<file path="src/rtl/spi_p_slave.sv">
// SPI mode-0 slave, LSB first, fully synchronous to clk.
// sclk/cs/mosi are oversampled through synchronizers and edge-detected in the clk domain.
module spi_p_slave #(
  parameter int unsigned DATA_BITS   = 8,
  parameter int unsigned SYNC_STAGES = 2
) (
  input  logic                 clk,
  input  logic                 reset,
  input  logic                 sclk,
  input  logic                 cs,
  input  logic                 mosi,
  output logic                 miso,
  input  logic [DATA_BITS-1:0] data_out,
  output logic [DATA_BITS-1:0] data_in,
  output logic                 busy,
  output logic                 done,
  output logic                 abort
);

  localparam int unsigned CNT_W  = $clog2(DATA_BITS + 1);
  localparam int unsigned FILL_W = $clog2(SYNC_STAGES + 2);
  localparam logic [CNT_W-1:0]  LAST_BIT = CNT_W'(DATA_BITS - 1);
  localparam logic [FILL_W-1:0] FILL_MAX = FILL_W'(SYNC_STAGES + 1);

  typedef enum logic [1:0] {IDLE, SHIFT, HOLD} state_t;

  state_t                 state_q;
  logic [SYNC_STAGES-1:0] sclk_sync_q, cs_sync_q, mosi_sync_q;
  logic                   sclk_hist_q, cs_hist_q, mosi_hist_q;
  logic [FILL_W-1:0]      fill_q;
  logic                   armed_q;
  logic [CNT_W-1:0]       cnt_q;
  logic [DATA_BITS-1:0]   tx_q, rx_q;

  logic sclk_s, cs_s;
  logic sclk_rise, sclk_fall, cs_rise, cs_fall;
  logic [DATA_BITS-1:0] rx_next;

  assign sclk_s    = sclk_sync_q[SYNC_STAGES-1];
  assign cs_s      = cs_sync_q[SYNC_STAGES-1];
  assign sclk_rise = sclk_s & ~sclk_hist_q;
  assign sclk_fall = ~sclk_s & sclk_hist_q;
  assign cs_rise   = cs_s & ~cs_hist_q;
  assign cs_fall   = ~cs_s & cs_hist_q;
  // mosi taken from the history stage: the value held just before the sclk edge
  assign rx_next   = rx_q | (DATA_BITS'(mosi_hist_q) << cnt_q);

  always_ff @(posedge clk) begin
    if (reset) begin
      state_q     <= IDLE;
      sclk_sync_q <= '0;
      cs_sync_q   <= '0;
      mosi_sync_q <= '0;
      sclk_hist_q <= 1'b0;
      cs_hist_q   <= 1'b0;
      mosi_hist_q <= 1'b0;
      fill_q      <= '0;
      armed_q     <= 1'b0;
      cnt_q       <= '0;
      tx_q        <= '0;
      rx_q        <= '0;
      miso        <= 1'b0;
      data_in     <= '0;
      busy        <= 1'b0;
      done        <= 1'b0;
      abort       <= 1'b0;
    end else begin
      sclk_sync_q <= {sclk_sync_q[SYNC_STAGES-2:0], sclk};
      cs_sync_q   <= {cs_sync_q[SYNC_STAGES-2:0], cs};
      mosi_sync_q <= {mosi_sync_q[SYNC_STAGES-2:0], mosi};
      sclk_hist_q <= sclk_s;
      cs_hist_q   <= cs_s;
      mosi_hist_q <= mosi_sync_q[SYNC_STAGES-1];
      done        <= 1'b0;
      abort       <= 1'b0;

      // A start needs cs seen low once the pipeline holds real post-reset samples
      if (fill_q != FILL_MAX) begin
        fill_q <= fill_q + FILL_W'(1);
      end else if (!cs_s) begin
        armed_q <= 1'b1;
      end

      case (state_q)
        IDLE: begin
          miso <= 1'b0;
          if (cs_rise && armed_q) begin
            state_q <= SHIFT;
            tx_q    <= data_out;
            rx_q    <= '0;
            cnt_q   <= '0;
            busy    <= 1'b1;
            miso    <= data_out[0];
          end
        end
        SHIFT: begin
          if (cs_fall) begin
            // cs loss wins even against a coincident final sclk rise
            state_q <= IDLE;
            busy    <= 1'b0;
            abort   <= 1'b1;
            miso    <= 1'b0;
            cnt_q   <= '0;
          end else if (sclk_rise) begin
            rx_q  <= rx_next;
            cnt_q <= cnt_q + CNT_W'(1);
            if (cnt_q == LAST_BIT) begin
              state_q <= HOLD;
              data_in <= rx_next;
              done    <= 1'b1;
              miso    <= 1'b0;
            end
          end else if (sclk_fall) begin
            tx_q <= tx_q >> 1;
            miso <= tx_q[1];
          end
        end
        HOLD: begin
          miso <= 1'b0;
          if (cs_fall) begin
            state_q <= IDLE;
            busy    <= 1'b0;
            cnt_q   <= '0;
          end
        end
        default: begin
          state_q <= IDLE;
          busy    <= 1'b0;
          miso    <= 1'b0;
        end
      endcase
    end
  end

endmodule

</file>
<file path="config.mk">
export PLATFORM = asap7
export DESIGN_NAME = spi_p_slave
export DESIGN_NICKNAME = d
export VERILOG_FILES = /design/src/rtl/spi_p_slave.sv
export SDC_FILE = /design/constraint.sdc
export NUM_CORES = 1
export LEC_CHECK = 0
export BUFFER_PORTS_ARGS = -buffer_cell BUFx4_ASAP7_75t_R
export CAP_MARGIN = 20
export CELL_PAD_IN_SITES_DETAIL_PLACEMENT = 1
export CELL_PAD_IN_SITES_GLOBAL_PLACEMENT = 1
export CORE_AREA = 1.5 1.5 10.3 10.5
export CORNER = BC
export CTS_CLUSTER_SIZE = 25
export DETAILED_ROUTE_END_ITERATION = 8
export DIE_AREA = 0 0 11.8 12
export PLACE_DENSITY = 0.78
export SETUP_SLACK_MARGIN = 2.0
export SLEW_MARGIN = 20
export SYNTH_ARGS = -nofsm -noshare
export SYNTH_HDL_FRONTEND = slang
export SYNTH_SLANG_ARGS = --single-unit
</file>
<file path="constraint.sdc">
# times in ps, capacitances in fF
create_clock -name clk -period 400 [get_ports clk]
set_clock_uncertainty 20 [all_clocks]
set_input_delay 60 -clock clk [delete_from_list [all_inputs] [get_ports clk]]
set_output_delay 60 -clock clk [all_outputs]
set_load 2 [all_outputs]
</file>
==> impl_metrics.py <==
metrics = {
    "worst_hold_path": {
        "hold_class": "reg -> reg",
        "worstHoldPathCells": 1,
        "min-delay-start": "mosi_sync_q[1]",
        "timing.hold.worst_endpoint": "mosi_hist_q",
    },
    "clock_tree": {
        "cts_root_buf": "BUFx2_ASAP7_75t_R",
        "cts_tree": "done",
        "clock_sink_count": 45,
        "hold_buffers": 0,
        "clock_latency_ps": 40,
        "inserted_clock_buffers": 5,
        "clk_transition_reported_paths_ps": 30,
        "htree_depth": 2,
        "post_cts_repair_resize_count": 0,
        "clock_path_buffers": 2,
        "cts_setup_buffers": 0,
    },
    "timing": {
        "final-setup-viol-count": 0,
        "fmaxAchievable_ghz": 3.99,
        "period_needed_ps": 251,
        "worst_slew_pin_slew_ps": 135,
        "fin_tns_setup_ps": 0,
        "timing.final.crit_share": 0.627,
        "rsz0062_at_grt": "no",
        "slew_headroom": 0.577,
        "maxSlewViolCount": 0,
        "setup_slack_ps": 149,
        "finalHoldViolCount": 0,
        "finalHoldWorstSlack_ps": 12.2,
    },
    "die": {
        "floorplan.core_area_um2": 75.6,
        "io_pins": 25,
        "dieWidth_um": 11.8,
        "initial_utilization": 0.397,
        "dieArea_um2": 142,
        "die_height_um": 12,
        "placementRows": 32,
    },
    "synthesis": {
        "yosysTopAreaCell": "DFFHQNx1_ASAP7_75t_R",
        "synth_top_cells_by_area": "DFFHQNx1_ASAP7_75t_R (44%), OA211x2_ASAP7_75t_R (6.6%), NAND2x1_ASAP7_75t_R (5.8%), AND2x2_ASAP7_75t_R (5.0%), OAI22x1_ASAP7_75t_R (3.9%)",
        "ff_latch_count_synth": 45,
        "ys_dominant_reg_cell": "DFFHQNx1_ASAP7_75t_R",
        "yosys-top-cells-count": "DFFHQNx1_ASAP7_75t_R (45), INVx1_ASAP7_75t_R (25), NAND2x1_ASAP7_75t_R (20)",
        "post-synth-top-count-cell": "DFFHQNx1_ASAP7_75t_R",
        "yosysWarningCount": 1,
        "synth.top_cell.area_share": 0.437,
        "fraction_of_the_yosys_area_taken_by_sequential_cells": 0.437,
        "syn-cell-area_um2": 30.0,
        "async_reset_ff_frac": 0,
        "syn-mean-instance-area_um2": 0.135,
        "yosysUniqueCellTypes": 31,
        "synth.net_count": 235,
        "syn-instance-count": 222,
    },
    "routing": {
        "antenna_left": 0,
        "post_route_drc": 0,
        "routed-wl-m3_um": 237,
        "avgViaCountPerCell": 6.24,
        "detail_route.wirelength.m2_um": 219,
        "routed_length_per_placed_instance_um": 1.67,
        "detailroute.via_count": 1904,
        "first_pass_iters": 3,
        "initialDrtViolationCount": 43,
        "dr_wl_m4_um": 38,
        "route.final.wire_length_um": 509,
    },
    "power": {
        "power_consumption_uw": 293,
        "cellLeakagePower_nw": 21.4,
        "power-per-cell-area_mw_per_mm2": 8670,
        "max-vdd-ir-drop_mv": 1.92,
    },
    "placed_design": {
        "io_buffers": 24,
        "dp_slack_ps": 153,
        "post-dp-hpwl_um": 378,
        "area_after_dpl_um2": 33.0,
        "placedCellCount": 297,
        "globalplace.congestion": 0.504,
    },
    "finish": {
        "drive_gt1_frac": 0.365,
        "final_core_utilization": 0.447,
        "diodes": 0,
        "area.growth.synth_to_final_pct": 12.6,
        "layoutNonFillerInstCount": 305,
        "finalNetCount": 253,
        "fin_area_um2": 33.8,
    },
    "grt": {
        "grt_first_pass_wirelength_um": 849,
        "grt_pass1_vias": 1896,
        "grt.overflow.total": 0,
        "grt_use_total": 0.0455,
        "grt_max_degree": 31,
    },
    "setup_path": {
        "timing.rr.end": "data_in[1]",
        "crit_type": "reg -> reg",
        "max_stage_delay_ps": 67,
        "worstPathRequired_ps": 412,
        "sort_of_element_at_the_end_of_the_critical_path": "register",
        "cp_slowest_cell": "DFFHQNx1_ASAP7_75t_R",
        "critPathArrivalTime_ps": 263,
        "worst_r2r_startpoint": "state_q[1]",
        "timing.critical_path.cells": "OA211x2 -> AND3x1 -> NAND2x1 -> OA211x2",
        "crit_path_frequent_cell": "OA211x2_ASAP7_75t_R",
        "cp_max_fo": 15,
        "r2r_cells": 4,
        "reg2reg_slack_ps": 149,
        "setup.worst_path.start_class": "register",
    },
    "flow_run": {
        "drv_cap": 0,
    },
    "run_status": {
        "run_status": "completed",
    },
}
[cell usage in the layout (no fill, tap or decap)]
cell type and count:
NOR2x1_ASAP7_75t_R 13, OR3x1_ASAP7_75t_R 7, AOI22x1_ASAP7_75t_R 1, AO221x2_ASAP7_75t_R 1, AND2x2_ASAP7_75t_R 17, AND3x1_ASAP7_75t_R 7, XNOR2x2_ASAP7_75t_R 1, DFFHQNx1_ASAP7_75t_R 45
BUFx12_ASAP7_75t_R 1, AO21x1_ASAP7_75t_R 11, AND4x2_ASAP7_75t_R 2, AOI221x1_ASAP7_75t_R 1, INVx6_ASAP7_75t_R 1, OR4x1_ASAP7_75t_R 2, OAI22x1_ASAP7_75t_R 8, XOR2x2_ASAP7_75t_R 1
OA21x2_ASAP7_75t_R 9, AOI21x1_ASAP7_75t_R 5, AOI211x1_ASAP7_75t_R 3, OAI21x1_ASAP7_75t_R 1, NAND2x1_ASAP7_75t_R 20, BUFx4f_ASAP7_75t_R 2, OA211x2_ASAP7_75t_R 17, INVx1_ASAP7_75t_R 25
OR3x2_ASAP7_75t_R 1, BUFx4_ASAP7_75t_R 24, AO32x1_ASAP7_75t_R 4, MAJx2_ASAP7_75t_R 1, BUFx2_ASAP7_75t_R 5, OR2x2_ASAP7_75t_R 4, NAND2x2_ASAP7_75t_R 1
[sequential cells by signal (all words and copies together) (netlist names), 2 cells and up]
register and cells:
sclk_sync_q 2, rx_q 8, mosi_sync_q 2, fill_q 2
tx_q 7, data_in 8, cnt_q 4, state_q 2
cs_sync_q 2
[routing by layer]
| layer | up-vias | global-route usage | share of wire |
|---|---|---|---|
| M7 | - | 0 | 0 |
| M6 | 0 | 0 | 0 |
| M2 | 1033 | 0.101 | 0.43 |
| M5 | 0 | 0.0127 | 0.026 |
| M4 | 15 | 0.0191 | 0.075 |
| M1 | 788 | - | - |
| M3 | 68 | 0.0893 | 0.47 |
[how the worst max path moves through the flow]
| stage | slack, ps | endpoint | start |
|---|---|---|---|
| after floorplan | 194 | data_in[5] | state_q[0] |
| after global placement | 155 | data_in[6] | state_q[1] |
| after detailed placement | 153 | data_in[2] | state_q[1] |
| after CTS | 155 | data_in[1] | state_q[1] |
| after global routing | 145 | data_in[0] | state_q[1] |
| final | 149 | data_in[1] | state_q[1] |
[power breakdown]
| group | switching (mW) | internal, mW |
|---|---|---|
| combinational | 0.00855 | 0.00924 |
| clock | 0.0544 | 0.0460 |
| sequential | 0.00286 | 0.172 |
| total | 0.0658 | 0.227 |
[kinds of logic after synthesis]
kind of cell	after synthesis	share of synthesized area
AOI/OAI and AO/OA	61	0.241
adders and majority gates	1	0.00437
and+or+nand+nor	74	0.221
DFF	45	0.437
buffers and inverters	39	0.0860
xor gates and xnor gates	2	0.0107
[layout make-up]
| cell class | count | area, µm² |
|---|---|---|
| Tap cell | 64 | 1.87 |
| Timing Repair Buffer | 24 | 2.45 |
| Sequential cell | 45 | 13.1 |
| Fill cell | 481 | 41.8 |
| Multi-Input combinational cell | 138 | 14.3 |
| Clock buffer | 8 | 0.831 |
| Inverter | 26 | 1.21 |
[critical path, delay by kind of cell, from the launching register on]
kind               cells  cell delay [ps]
DFF                    1               67
AOI/OAI and AO/OA      2               77
and+or+nand+nor        2               69
(Power assumes the default switching activity.)
